`config.mk`:
```
export PLATFORM = asap7
export DESIGN_NAME = lift_ctrl_flat
export DESIGN_NICKNAME = d
export VERILOG_FILES = /design/src/rtl/lift_ctrl_if.sv /design/src/rtl/lift_ctrl.sv /design/src/flat_wrapper.sv
export SDC_FILE = /design/constraint.sdc
export NUM_CORES = 1
export LEC_CHECK = 0
export BUFFER_PORTS_ARGS = -buffer_cell BUFx2_ASAP7_75t_R
export CAP_MARGIN = 15
export CORE_ASPECT_RATIO = 0.7
export CORE_MARGIN = 2.5
export CORE_UTILIZATION = 53
export CORNER = BC
export CTS_CLUSTER_SIZE = 24
export DETAILED_ROUTE_END_ITERATION = 12
export GPL_TIMING_DRIVEN = 0
export PLACE_DENSITY_LB_ADDON = 0.3
export SYNTH_ARGS = -nofsm -noshare
export SYNTH_HDL_FRONTEND = slang
export SYNTH_SLANG_ARGS = --single-unit
```
`constraint.sdc`:
```
# times in ps, capacitances in fF
create_clock -name clk -period 210 [get_ports clk]
set_input_delay 21 -clock clk [delete_from_list [all_inputs] [get_ports clk]]
set_output_delay 21 -clock clk [all_outputs]
set_load 0.5 [all_outputs]
```
`src/rtl/lift_ctrl_if.sv`:
```
// rtl/lift_ctrl_if.sv - slowref/request inputs and floor/door/motion indicators of the lift car controller
//
// Signals:
//   slowref     - one-clk step enable from the slow-reference generator
//   req         - floor request buttons, one bit per floor
//   floor       - current car floor
//   door_open   - car is in the door-open state
//   moving_up   - car is travelling up
//   moving_down - car is travelling down
//   pending     - latched outstanding requests
// Modports: master drives slowref/req and observes the indicators; slave is the controller side.
interface lift_ctrl_if #(
    parameter int N_FLOORS = 4,
    parameter int FLOOR_W  = 2
);
    logic                slowref;
    logic [N_FLOORS-1:0] req;
    logic [FLOOR_W-1:0]  floor;
    logic                door_open;
    logic                moving_up;
    logic                moving_down;
    logic [N_FLOORS-1:0] pending;

    modport master (
        output slowref, req,
        input  floor, door_open, moving_up, moving_down, pending
    );

    modport slave (
        input  slowref, req,
        output floor, door_open, moving_up, moving_down, pending
    );
endinterface

```
`src/rtl/lift_ctrl.sv`:
```
// rtl/lift_ctrl.sv - SCAN lift car controller stepped by the slowref enable pulse
//
// Ports:
//   clk   - system clock
//   reset - asynchronous active-high reset
//   bus   - lift_ctrl_if.slave: slowref, req in; floor, door_open, moving_up, moving_down, pending out
//
// Requests are captured every clk; movement and door timing advance only on slowref.
// All indicators come straight from registers.
module lift_ctrl #(
    parameter int N_FLOORS   = 4,
    parameter int FLOOR_W    = 2,
    parameter int DOOR_TICKS = 3
) (
    input  logic         clk,
    input  logic         reset,
    lift_ctrl_if.slave   bus
);
    localparam int TIMER_W = 4;
    localparam logic [TIMER_W-1:0] TIMER_LOAD = TIMER_W'(DOOR_TICKS - 1);
    localparam logic [FLOOR_W-1:0] TOP_FLOOR  = FLOOR_W'(N_FLOORS - 1);

    typedef enum logic [1:0] {
        IDLE      = 2'd0,
        MOVE_UP   = 2'd1,
        MOVE_DOWN = 2'd2,
        DOOR_OPEN = 2'd3
    } state_t;

    state_t              r_state,   w_state_nxt;
    logic [FLOOR_W-1:0]  r_floor,   w_floor_nxt;
    logic [N_FLOORS-1:0] r_pending, w_pending_nxt;
    logic                r_dir_up,  w_dir_up_nxt;
    logic [TIMER_W-1:0]  r_timer,   w_timer_nxt;

    logic [FLOOR_W-1:0]  w_floor_up;
    logic [FLOOR_W-1:0]  w_floor_dn;
    logic [N_FLOORS-1:0] w_req_mask;
    logic [N_FLOORS-1:0] w_clear;
    logic                w_reload;

    // Floor-indexed helpers written as loops so any FLOOR_W/N_FLOORS pairing indexes safely.
    function automatic logic bit_at(input logic [N_FLOORS-1:0] v, input logic [FLOOR_W-1:0] f);
        logic r;
        r = 1'b0;
        for (int i = 0; i < N_FLOORS; i++)
            if (FLOOR_W'(i) == f) r = v[i];
        return r;
    endfunction

    function automatic logic [N_FLOORS-1:0] onehot(input logic [FLOOR_W-1:0] f);
        logic [N_FLOORS-1:0] r;
        r = '0;
        for (int i = 0; i < N_FLOORS; i++)
            r[i] = (FLOOR_W'(i) == f);
        return r;
    endfunction

    function automatic logic any_above(input logic [N_FLOORS-1:0] v, input logic [FLOOR_W-1:0] f);
        logic r;
        r = 1'b0;
        for (int i = 0; i < N_FLOORS; i++)
            if (FLOOR_W'(i) > f) r = r | v[i];
        return r;
    endfunction

    function automatic logic any_below(input logic [N_FLOORS-1:0] v, input logic [FLOOR_W-1:0] f);
        logic r;
        r = 1'b0;
        for (int i = 0; i < N_FLOORS; i++)
            if (FLOOR_W'(i) < f) r = r | v[i];
        return r;
    endfunction

    always_ff @(posedge clk or posedge reset) begin
        if (reset) begin
            r_state   <= IDLE;
            r_floor   <= '0;
            r_pending <= '0;
            r_dir_up  <= 1'b1;
            r_timer   <= '0;
        end else begin
            r_state   <= w_state_nxt;
            r_floor   <= w_floor_nxt;
            r_pending <= w_pending_nxt;
            r_dir_up  <= w_dir_up_nxt;
            r_timer   <= w_timer_nxt;
        end
    end

    always_comb begin
        w_state_nxt  = r_state;
        w_floor_nxt  = r_floor;
        w_dir_up_nxt = r_dir_up;
        w_timer_nxt  = r_timer;
        w_clear      = '0;
        w_floor_up   = r_floor + 1'b1;
        w_floor_dn   = r_floor - 1'b1;

        // A press for the floor whose door is open extends the door instead of queueing.
        w_reload   = (r_state == DOOR_OPEN) && bit_at(bus.req, r_floor);
        w_req_mask = bus.req;
        if (r_state == DOOR_OPEN)
            w_req_mask = bus.req & ~onehot(r_floor);

        // Decisions look only at r_pending, so a request landing in a tick cycle waits a tick.
        if (bus.slowref) begin
            case (r_state)
                IDLE: begin
                    if (bit_at(r_pending, r_floor)) begin
                        w_state_nxt = DOOR_OPEN;
                        w_clear     = onehot(r_floor);
                        w_timer_nxt = TIMER_LOAD;
                    end else if (r_dir_up && any_above(r_pending, r_floor)) begin
                        w_state_nxt = MOVE_UP;
                    end else if (any_below(r_pending, r_floor)) begin
                        w_state_nxt  = MOVE_DOWN;
                        w_dir_up_nxt = 1'b0;
                    end else if (any_above(r_pending, r_floor)) begin
                        w_state_nxt  = MOVE_UP;
                        w_dir_up_nxt = 1'b1;
                    end
                end
                MOVE_UP: begin
                    w_floor_nxt = w_floor_up;
                    if (bit_at(r_pending, w_floor_up)) begin
                        w_state_nxt = DOOR_OPEN;
                        w_clear     = onehot(w_floor_up);
                        w_timer_nxt = TIMER_LOAD;
                    end else if (!any_above(r_pending, w_floor_up)) begin
                        w_state_nxt = IDLE;
                    end
                end
                MOVE_DOWN: begin
                    w_floor_nxt = w_floor_dn;
                    if (bit_at(r_pending, w_floor_dn)) begin
                        w_state_nxt = DOOR_OPEN;
                        w_clear     = onehot(w_floor_dn);
                        w_timer_nxt = TIMER_LOAD;
                    end else if (!any_below(r_pending, w_floor_dn)) begin
                        w_state_nxt = IDLE;
                    end
                end
                DOOR_OPEN: begin
                    if (r_timer == '0)
                        w_state_nxt = IDLE;
                    else
                        w_timer_nxt = r_timer - 1'b1;
                end
                default: w_state_nxt = IDLE;
            endcase
        end

        // Reload wins over a closing tick in the same cycle: the door stays open.
        if (w_reload) begin
            w_state_nxt = DOOR_OPEN;
            w_timer_nxt = TIMER_LOAD;
        end

        // Clear after set: a request for the floor being serviced this tick is consumed.
        w_pending_nxt = (r_pending | w_req_mask) & ~w_clear;
    end

    assign bus.floor       = r_floor;
    assign bus.pending     = r_pending;
    assign bus.door_open   = (r_state == DOOR_OPEN);
    assign bus.moving_up   = (r_state == MOVE_UP);
    assign bus.moving_down = (r_state == MOVE_DOWN);

    // Travel is only entered/continued with a request beyond the car, so the ends are never overrun.
    a_no_overrun: assert property (@(posedge clk) disable iff (reset)
        !(bus.slowref && ((r_state == MOVE_UP && r_floor == TOP_FLOOR) ||
                          (r_state == MOVE_DOWN && r_floor == '0))));
endmodule

```
`src/flat_wrapper.sv`:
```
// flat-port wrapper written by rule: the top's interface ports become plain ports
module lift_ctrl_flat 
#(
    parameter int N_FLOORS   = 4,
    parameter int FLOOR_W    = 2,
    parameter int DOOR_TICKS = 3
)
  (clk, reset, bus_slowref, bus_req, bus_floor, bus_door_open, bus_moving_up, bus_moving_down, bus_pending);
  lift_ctrl_if #(.N_FLOORS(N_FLOORS), .FLOOR_W(FLOOR_W)) bus_i ();
  input  logic clk;
  input  logic reset;
  input wire logic [$bits(bus_i.slowref)-1:0] bus_slowref;
  input wire logic [$bits(bus_i.req)-1:0] bus_req;
  output wire logic [$bits(bus_i.floor)-1:0] bus_floor;
  output wire logic [$bits(bus_i.door_open)-1:0] bus_door_open;
  output wire logic [$bits(bus_i.moving_up)-1:0] bus_moving_up;
  output wire logic [$bits(bus_i.moving_down)-1:0] bus_moving_down;
  output wire logic [$bits(bus_i.pending)-1:0] bus_pending;
  assign bus_i.slowref = bus_slowref;
  assign bus_i.req = bus_req;
  assign bus_floor = bus_i.floor;
  assign bus_door_open = bus_i.door_open;
  assign bus_moving_up = bus_i.moving_up;
  assign bus_moving_down = bus_i.moving_down;
  assign bus_pending = bus_i.pending;
  lift_ctrl #(.N_FLOORS(N_FLOORS), .FLOOR_W(FLOOR_W), .DOOR_TICKS(DOOR_TICKS)) u_core (.clk(clk), .reset(reset), .bus(bus_i));
endmodule
```
# Word-level counts from Yosys, hierarchy flattened
# Cells that the tools add are included.
# word_totals
out_inout_bits	9
inputBits	7
ff_bits	13
# classes
n_reduce_logical	14
n_mux	118
n_lt_le_gt_ge	12
add_sub_neg	3
bitwise_logic	17
n_eq_ne	20
# op_table
cell	n
$mux W1	92
$mux W4	11
$mux W2	11
$pmux W4 S4	1
$reduce_and A5 Y1	3
$eq A2 B2 Y1 const A	6
$ne A3 B1 Y1 const B	4
$pmux W4 S3	1
$or A1 B1 Y1	10
$and A4 B4 Y4	2
$gt A2 B2 Y1 const A	4
$logic_not A2 Y1	4
$lt A1 B2 Y1 const A	4
$ne A4 B2 Y1 const B	2
$not A4 Y4	2
$pmux W2 S4	1
$eq A1 B2 Y1 const A	3
$ne A6 B1 Y1 const B	1
$reduce_bool A2 Y1	3
$eq A2 B2 Y1 const B	2
$gt A1 B2 Y1 const A	2
$logic_not A4 Y1	1
$lt A2 B2 Y1 const A	2
$or A4 B4 Y4	1
other kinds (9)	11

# Depth between registers and ports, before layout
# Gate-level depths: netlist (run 1).
# depth
ltp_word	63
ltp_mapped	8

# Worst setup path after synthesis (run 1)
# No wires, ideal clock.
# synth_timing
path_kind	register to register
from	register u_core.r_floor[1] (netlist: u_core.bus.floor[1])
to	register u_core.r_timer[1]
path_stages_with_launch	9
t_required_ps	194.7
period_less_slack_ps	212.9
n_path_buf	2
arrival_time_ps	197.7
setup_slack_ps	-2.9
cell_sequence	DFFASRHQNx1 > BUFx6f > BUFx12f > NAND2x1 > OA211x2 > AO21x2 > OA221x2 > OA211x2 > AOI22x1
# synth_via
elab_chain_len	10
# synth_lines
item	line	text
from (decl)	lift_ctrl.sv:31	logic [FLOOR_W-1:0] r_floor, w_floor_nxt;
from (signal assigned)	lift_ctrl.sv:84	r_floor <= w_floor_nxt;
$sub A2 B1 Y2 / $add A2 B1 Y2 (equally long branches)	lift_ctrl.sv:98, lift_ctrl.sv:97	
$logic_not A2 Y1	lift_ctrl.sv:47	if (FLOOR_W'(i) == f) r = v[i];
$mux W1 (4 in a row)	lift_ctrl.sv:47	
$mux W1	lift_ctrl.sv:108	case (r_state)
$mux W1	lift_ctrl.sv:107	if (bus.slowref) begin
$ne A3 B1 Y1 (no line)	--	
$reduce_and A5 Y1 (no line)	--	
to (signal assigned)	lift_ctrl.sv:87	r_timer <= w_timer_nxt;
to (decl)	lift_ctrl.sv:34	logic [TIMER_W-1:0] r_timer, w_timer_nxt;
# Parallel ways exist; a longest one is shown, timed or not. The select of a mux whose other input is x is not followed.
# A chain may end at the register's enable or synchronous reset.

# Worst setup path after layout (run 1)
# Same ends and word-level chain as after synthesis.

==> results.cfg, run 1 <==
[run_status]
status = complete, but fails checks
violations = negative setup slack

[synthesis]
yosys.area_share.adder = 0
synth.area.top_cells = DFFASRHQNx1, OA21x2, OA211x2
netlist_area_um2 = 18.1
ys_ff_latch = 13
async_flop_share = 1.00
synth-simple-area-share = 0.259
synth_commonest_cells = INVx1, DFFASRHQNx1, OA21x2
synth_cells = 147
synthXorXnorAreaFrac = 0.0177
synth-compound-area-share = 0.349
synth_top_cell_by_area = DFFASRHQNx1
avgSynthCellArea_um2 = 0.123
synth_comb_area_leader = compound AO/OA/AOI/OAI gates
synth_warnings = 1
ys_types = 32
synth.most_common_cell = INVx1
synth-main-ff-cell = DFFASRHQNx1
synth_top_area_frac = 0.272
ys_seq_area_frac = 0.272

[critical_path]
startpoint = u_core.bus.floor[1]
r2r-start = u_core.bus.floor[1]
ff2ff_path_depth = 8
crit_path_end = u_core.r_timer[1]
cp.arrival_ps = 233
reg2reg_to = u_core.r_timer[1]
cp-end-kind = flop
r2r_slack_ps = -4
path_class = reg -> reg
start_kind = flop
required_ps = 228
path_max_fanout = 10

[hold_path]
min_path_type = in -> async

[timing]
hold_viol_final = 0
max_freq_mhz = 4670
max_slew.worst_pin.slew_ps = 85.0
fin_crit_sh = 1.02
maxSlewHeadroom = 0.734
skew_ps = 2.50
slew_violations = 0
min_period_ps = 214
setup_tns_ps = -12.8
setup_violations = 6
rsz0062_at_grt = yes
setup_ws_ps = -4.32

[detailed_routing]
wl_per_cell_um = 1.91
viasPerCell = 7.21
initialDrtViolationCount = 80
dr.pass1.iters = 4
vias = 1579
drc_errors = 0
ant_nets = 0
drt-total-wl_um = 418

[placement]
dpl_cell_area_um2 = 20.7
preCtsSetupSlack_ps = -12.5
place_congestion = 0.558
hpwl_um = 322
port_buffers = 15

[floorplanning]
core_um2 = 31.7
start_util = 0.570
die_y_um = 9.89
io-pin-count = 16
die_x_um = 12.0
dieArea_um2 = 118
num_rows = 17

[global_routing]
use_m4 = 0.0223
top_usage_layer = M2
grt_pass1_vias = 1362
grt_max_degree = 14
grt_pass1_wl_um = 669
globalRouteOverflowTotal = 0
grt_use_m2 = 0.0943
grt_use_total = 0.0420
use_m3 = 0.0763

[cells_and_area]
syn_to_final_growth_pct = 19.9
diodes = 0
final_area_um2 = 21.7
utilization = 0.684
finish.net_count = 193
post_route_cells_drive_above_1_share = 0.422

[clock_network]
cts_tree = built
clk_latency_ps = 32
cts_root_buf = BUFx2
clock_path_buffers = 2
ctsHoldBuffers = 0
cts_buffers = 3
clkTransAtPathRegs_ps = 19
htreeDepth = 1
clock-sinks = 13

[power_and_ir_drop]
peakVddDrop_mv = 9.54
powerDensity_nw_per_um2 = 45700
cellLeakagePower_nw = 12.2
p_total_mw = 0.992

[run]
maxCapViolations = 0
[worst min-delay path by stage]
| stage | from | slack, ps | cells past startpoint | to |
|---|---|---|---|---|
| after global routing | reset | 7 | 2 | u_core.r_timer[3] |
| after detailed placement | u_core.r_timer[3] | 40 | 1 | u_core.r_timer[3] |
| final | reset | 6 | 2 | u_core.bus.pending[0] |
| after floorplan | reset | 24 | 1 | u_core.bus.floor[0] |
| after CTS | reset | 6 | 2 | u_core.r_timer[0] |
| after global placement | u_core.r_timer[3] | 40 | 1 | u_core.r_timer[3] |
[sequential cells by signal, summed over array words and instances, names as in the netlist]
| name | flops |
|---|---|
| u_core.bus.floor | 2 |
| u_core.r_dir_up | 1 |
| u_core.r_state | 2 |
| u_core.bus.pending | 4 |
| u_core.r_timer | 4 |
[per-layer routing]
layer / vias up / part of all wire / routed length [um]
M7: - / 0 / 0
M6: 0 / 0 / 0
M5: 0 / 0.033 / 14
M4: 16 / 0.16 / 65
M3: 131 / 0.45 / 189
M2: 842 / 0.36 / 149
M1: 590 / - / -
[cells by family (layout without fill, tap and decap cells)]
family	Yosys count	in the layout
AO/OA/AOI/OAI	54	54
XOR/XNOR	2	2
buffers and inverters	26	52
flip-flops	13	13
other	1	13
AND/OR/NAND/NOR	51	51
[cell usage in the layout, fill, tap and decap left out, drive strengths merged, types with 3 or more instances in the layout]
cell       instances
AND2               4
AND3               6
AND4               4
AO21              11
AOI21              6
BUF               35
DFFASRHQN         13
INV               17
NAND2             11
NOR2               7
OA21              12
OA211             10
OAI21              3
OR2                4
OR3               11
TIEHI             13
[per-stage QoR]
| stage | instances | hold slack (ps) |
|---|---|---|
| 3_5_place_dp | 208 | 39.6 |
| 2_1_floorplan | 159 | 24.0 |
| 4_1_cts | 219 | 6.39 |
| 3_3_place_gp | 208 | 39.8 |
| 5_1_grt | 219 | 6.60 |
| 6_report | 219 | 5.93 |
[power by group]
| part | switching, mW | internal [mW] |
|---|---|---|
| sequential | 0.0289 | 0.127 |
| combinational | 0.394 | 0.385 |
| clock | 0.0319 | 0.0253 |
[critical path, stage by stage, from the launching register on]
cell and delay (ps):
DFFASRHQNx1 44, BUFx6f 17, BUFx12f 15, NAND2x1 6
OA211x2 25, AO21x2 21, OA221x2 27, OA211x2 30
AOI22x1 11
[layout make-up]
class	count	area, um2
Sequential cell	13	4.93
Timing Repair Buffer	22	1.76
Tie cell	13	0.569
Buffer	9	1.02
Inverter	17	0.787
Tap cell	34	0.991
Clock buffer	4	0.292
Fill cell	177	10.0
Multi-Input combinational cell	107	11.3
[what timing repair did]
item	CTS	global route
setup buffers	7	0
gates resized for setup	0	2
pin swaps	3	4
endpoints found under the hold margin	0	0
setup endpoints to repair	5	6
Power figures use the tool's default switching activity.
==> inputs of run 2 (changes only) <==
--- a/config.mk
+++ b/config.mk
@@ -15,6 +15,8 @@
 export DETAILED_ROUTE_END_ITERATION = 12
 export GPL_TIMING_DRIVEN = 0
 export PLACE_DENSITY_LB_ADDON = 0.3
+export REMOVE_ABC_BUFFERS = 1
 export SYNTH_ARGS = -nofsm -noshare
 export SYNTH_HDL_FRONTEND = slang
 export SYNTH_SLANG_ARGS = --single-unit
+export TNS_END_PERCENT = 100
==> run 2 against run 1 <==
Against the previous run: the flow still finishes with violations (negative setup slack); clock-buffer cell count unchanged; worst setup slack lost 2.1 ps; non-clock buffer count rose by 13; cell count rose by 5.9%; critical endpoint unchanged; sequential power up 4%; global-route usage rose by 0.47 points; clock skew fell by 0.70 ps; critical path depth is the same; worst hold slack worse by 0.050 ps; highest routed layer unchanged; largest power group unchanged; core utilization up 3.9 points; first-iteration DRC count shrank 40%.
==> results.cfg, run 2 (synthesis gave the netlist of run 1 again) <==
[timing]
fin_crit_sh = 1.03
hold_viol_final = 0
setup_tns_ps = -25.3
maxSlewHeadroom = 0.711
setup_violations = 6
rsz0062_at_grt = yes
min_period_ps = 216
slew_violations = 0
setup_ws_ps = -6.38
skew_ps = 1.80
max_slew.worst_pin.slew_ps = 92.5
max_freq_mhz = 4620
whs_ps = 5.88

[cells_and_area]
mostFrequentLayoutCells = BUFx3, BUFx2, INVx1, DFFASRHQNx1, TIEHIx1
fillers = 182
utilization = 0.722
finish.net_count = 206
multi_input_area_um2 = 11.4
final_area_um2 = 22.9
syn_to_final_growth_pct = 26.7
final_common_cell = BUFx3
register_area_um2 = 4.93
post_route_cells_drive_above_1_share = 0.470
layout.cells.non_filler = 232
diodes = 0

[detailed_routing]
ant_nets = 0
wl_m3_um = 220
initialDrtViolationCount = 48
wl_per_cell_um = 2.06
drt-total-wl_um = 477
viasPerCell = 7.11
m4_length_um = 72
drc_errors = 0
vias = 1650
dr.pass1.iters = 4
wl_m2_um = 172

[clock_network]
clock_path_buffers = 2
cts_buffers = 3
clk_latency_ps = 32
ctsHoldBuffers = 0
cts_root_buf = BUFx2
cts_tree = built
clkTransAtPathRegs_ps = 19
clock-sinks = 13
htreeDepth = 1

[critical_path]
worstPathBufferInverterCount = 2
start_kind = flop
slowest_stage = DFFASRHQNx1
crit_chain = BUFx3 > BUFx6f > NAND2x1 > OA211x2 > AO21x2 > OA221x2 > OA211x2 > AOI22x1
cp_common_cell = OA211x2
path_max_fanout = 4
path_delay_family = compound AO/OA/AOI/OAI gates
slowest_delay_ps = 48
cp.arrival_ps = 237
path_class = reg -> reg
cp-end-kind = flop
required_ps = 230

[power_and_ir_drop]
cellLeakagePower_nw = 13.2
powerDensity_nw_per_um2 = 47100
power_frac_comb = 0.794
p_clk_frac = 0.055
power_frac_seq = 0.151
peakVddDrop_mv = 10.1
p_switching_mw = 0.485
netSwitchingFraction = 0.449
p_total_mw = 1.08
p_int_mw = 0.594

[run_status]
violations = negative setup slack
status = complete, but fails checks

[run]
maxCapViolations = 0

[placement]
place_inst = 199
hpwl_um = 311
place_congestion = 0.546
preCtsSetupSlack_ps = -81.6
port_buffers = 15
dpl_cell_area_um2 = 19.7

[global_routing]
grt_use_total = 0.0467
grt_pass1_vias = 1450
globalRouteOverflowTotal = 0
grt_pass1_wl_um = 726
grt_max_degree = 14

[floorplanning]
die_x_um = 12.0
die_y_um = 9.89
start_util = 0.570
io-pin-count = 16
core_um2 = 31.7
num_rows = 17
dieArea_um2 = 118

[hold_path]
min_path_type = in -> async
-- run 2: worst paths after layout --
check	cells after the start	startpoint	slack [ps]	endpoint
setup / recovery	8	u_core.bus.floor[1]	-6	u_core.r_timer[1]
hold / removal	2	reset	6	u_core.bus.floor[0]
setup reg to reg	8	u_core.bus.floor[1]	-6	u_core.r_timer[1]
hold reg to reg	1	u_core.r_timer[3]	41	u_core.r_timer[3]
max in group asynchronous	2	reset	162	u_core.r_dir_up
min in group clk	3	bus_req[1]	14	u_core.bus.pending[1]
-- run 2: final cells by class --
cell class,count,area share
well taps,34,0.0433
flip-flops and latches,13,0.215
repair buffers,44,0.173
clock buffers,4,0.0127
tie cells,13,0.0248
multi-input cells,107,0.496
inverters,17,0.0356
-- run 2: per-layer routing --
metal  up-vias  global-route usage  part of all wire
M1         616                   -                 -
M2         875               0.103              0.36
M3         147              0.0914              0.46
M4          12              0.0210              0.15
M5           0             0.00995             0.025
M6           0                   0                 0
M7           -                   0                 0
-- run 2: timing repair --
| item | in CTS | in global routing |
|---|---|---|
| setup buffers | 23 | 5 |
| hold endpoints to repair | 0 | 0 |
| pin swaps | 8 | 6 |
| gates cloned | 1 | 0 |
| setup endpoints to repair | 13 | 7 |
| gates resized for setup | 9 | 0 |
-- run 2: worst register-to-register path: stages (launching register included) --
cell and delay, ps:
DFFASRHQNx1 48, BUFx3 21, BUFx6f 15, NAND2x1 5
OA211x2 25, AO21x2 20, OA221x2 27, OA211x2 30
AOI22x1 13
-- run 2: power by group through the flow --
| stage | Combinational (mW) | Sequential (mW) | Clock, mW |
|---|---|---|---|
| after floorplan | 0.506 | 0.216 | 0 |
| after global placement | 0.578 | 0.228 | 0 |
| after detailed placement | 0.586 | 0.231 | 0 |
| after CTS | 0.801 | 0.173 | 0.0586 |
| after global routing | 0.878 | 0.164 | 0.0615 |
| final | 0.857 | 0.163 | 0.0597 |
==> inputs of run 3 (changes only) <==
--- a/config.mk
+++ b/config.mk
@@ -5,14 +5,14 @@
 export SDC_FILE = /design/constraint.sdc
 export NUM_CORES = 1
 export LEC_CHECK = 0
-export BUFFER_PORTS_ARGS = -buffer_cell BUFx2_ASAP7_75t_R
 export CAP_MARGIN = 15
 export CORE_ASPECT_RATIO = 0.7
 export CORE_MARGIN = 2.5
-export CORE_UTILIZATION = 53
+export CORE_UTILIZATION = 55
 export CORNER = BC
 export CTS_CLUSTER_SIZE = 24
 export DETAILED_ROUTE_END_ITERATION = 12
+export DONT_BUFFER_PORTS = 1
 export GPL_TIMING_DRIVEN = 0
 export PLACE_DENSITY_LB_ADDON = 0.3
 export REMOVE_ABC_BUFFERS = 1
==> run 3 against run 2 <==
Against the previous run: critical endpoint unchanged; worst setup slack lost 1.2 ps; largest cell class unchanged; the flow still finishes with violations (negative setup slack); critical path depth unchanged; highest routed layer unchanged; clock skew is 0.36 ps higher; total power down 9.1%; register-to-register slack hardly changed; routed wire length decreased by 8.8%.
==> results.cfg, run 3 (synthesis gave the netlist of run 1 again) <==
[global_routing]
grt_use_total = 0.0445
grt_pass1_wl_um = 661
globalRouteOverflowTotal = 0
grt_max_degree = 16
grt_pass1_vias = 1312

[detailed_routing]
wl_m3_um = 193
wl_m2_um = 148
dr.pass1.iters = 2
m4_length_um = 83
drt-total-wl_um = 435
wl_per_cell_um = 2.10
initialDrtViolationCount = 40
ant_nets = 0
viasPerCell = 7.31
vias = 1514
drc_errors = 0
top_layer_used = M5

[clock_network]
cts_root_buf = BUFx2
htreeDepth = 1
clkTransAtPathRegs_ps = 19
cts_tree = built
clock_path_buffers = 2
cts_buffers = 3
clock-sinks = 13
clk_latency_ps = 32

[critical_path]
slowest_delay_ps = 44
cp.arrival_ps = 237
slowest_stage = DFFASRHQNx1
start_kind = flop
worstPathBufferInverterCount = 2
crit_chain = BUFx6f > BUFx6f > NAND2x2 > OA211x2 > OA33x2 > OA221x2 > OA211x2 > AOI22x1
cp-end-kind = flop
required_ps = 229
path_delay_family = compound AO/OA/AOI/OAI gates
path_max_fanout = 6
path_class = reg -> reg

[timing]
max_freq_mhz = 4600
rsz0062_at_grt = yes
skew_ps = 2.16
slew_violations = 0
hold_viol_final = 0
whs_ps = 3.25
setup_violations = 6
min_period_ps = 218
setup_ws_ps = -7.60
maxSlewHeadroom = 0.727
fin_crit_sh = 1.04
max_slew.worst_pin.slew_ps = 87.5

[run_status]
violations = negative setup slack
status = complete, but fails checks

[floorplanning]
die_y_um = 9.80
dieArea_um2 = 116
num_rows = 17
die_x_um = 11.9
start_util = 0.579
io-pin-count = 16
core_um2 = 31.2

[power_and_ir_drop]
power_frac_comb = 0.762
p_int_mw = 0.525
power_frac_seq = 0.178
netSwitchingFraction = 0.465
powerDensity_nw_per_um2 = 46400
p_clk_frac = 0.060
p_switching_mw = 0.457
p_total_mw = 0.981
cellLeakagePower_nw = 11.8
peakVddDrop_mv = 8.80

[hold_path]
min_path_type = in -> reg

[placement]
preCtsSetupSlack_ps = -84.7
place_congestion = 0.502
hpwl_um = 304
port_buffers = 0

[cells_and_area]
post_route_cells_drive_above_1_share = 0.405
fillers = 157
finish.net_count = 181
syn_to_final_growth_pct = 16.9
register_area_um2 = 4.93
diodes = 0
multi_input_area_um2 = 11.5
mostFrequentLayoutCells = INVx1, DFFASRHQNx1, TIEHIx1
utilization = 0.677

[run]
maxCapViolations = 0
-- run 3: power by group through the flow --
stage	sequential, mW	clock [mW]	combinational [mW]
final	0.175	0.0585	0.748
after global routing	0.178	0.0632	0.770
after CTS	0.174	0.0591	0.718
after detailed placement	0.232	0	0.556
after global placement	0.231	0	0.547
after floorplan	0.216	0	0.506
-- run 3: through the flow --
step                      setup TNS [ps]  cell area (um2)  cells
final                              -26.9             21.2    207
after global routing               -42.9             21.2    207
after CTS                          -22.2             20.6    203
after detailed placement            -638             18.6    184
after global placement              -632             18.6    184
after floorplan                     -340             17.6    150
-- run 3: per-layer routing --
| metal | vias up | track usage |
|---|---|---|
| M2 | 802 | 0.0966 |
| M3 | 137 | 0.0827 |
| M5 | 0 | 0.00977 |
| M7 | - | 0 |
| M6 | 0 | 0 |
| M1 | 566 | - |
| M4 | 9 | 0.0283 |
-- run 3: worst register-to-register path, stage by stage, from the launching register on --
cell	delay (ps)
DFFASRHQNx1	44
BUFx6f	17
BUFx6f	17
NAND2x2	6
OA211x2	28
OA33x2	30
OA221x2	20
OA211x2	30
AOI22x1	13
-- run 3: final timing paths --
kind                                         endpoint  depth (start not counted)                start  slack (ps)
max in group asynchronous             u_core.r_dir_up                          2                reset         166
worst max register to register      u_core.r_timer[1]                          8  u_core.bus.floor[1]          -8
min in group asynchronous         u_core.bus.floor[0]                          2                reset           5
worst max-delay path                u_core.r_timer[1]                          8  u_core.bus.floor[1]          -8
worst min register to register      u_core.r_timer[3]                          1    u_core.r_timer[3]          41
worst min-delay path            u_core.bus.pending[2]                          3           bus_req[2]           3
-- run 3: area by class of cell --
class	instances	share of cell area
timing repair buffer	19	0.0986
inverter	17	0.0386
multi-input combinational	107	0.542
tie	13	0.0269
sequential	13	0.233
clock buffer	4	0.0138
tap	34	0.0469
-- run 3: what timing repair did --
action,in CTS,in global routing
setup buffers,13,1
resized for setup,8,5
pin swaps,6,7
hold buffers,2,3
endpoints found under the setup margin,12,6
endpoints found under the hold margin,14,3
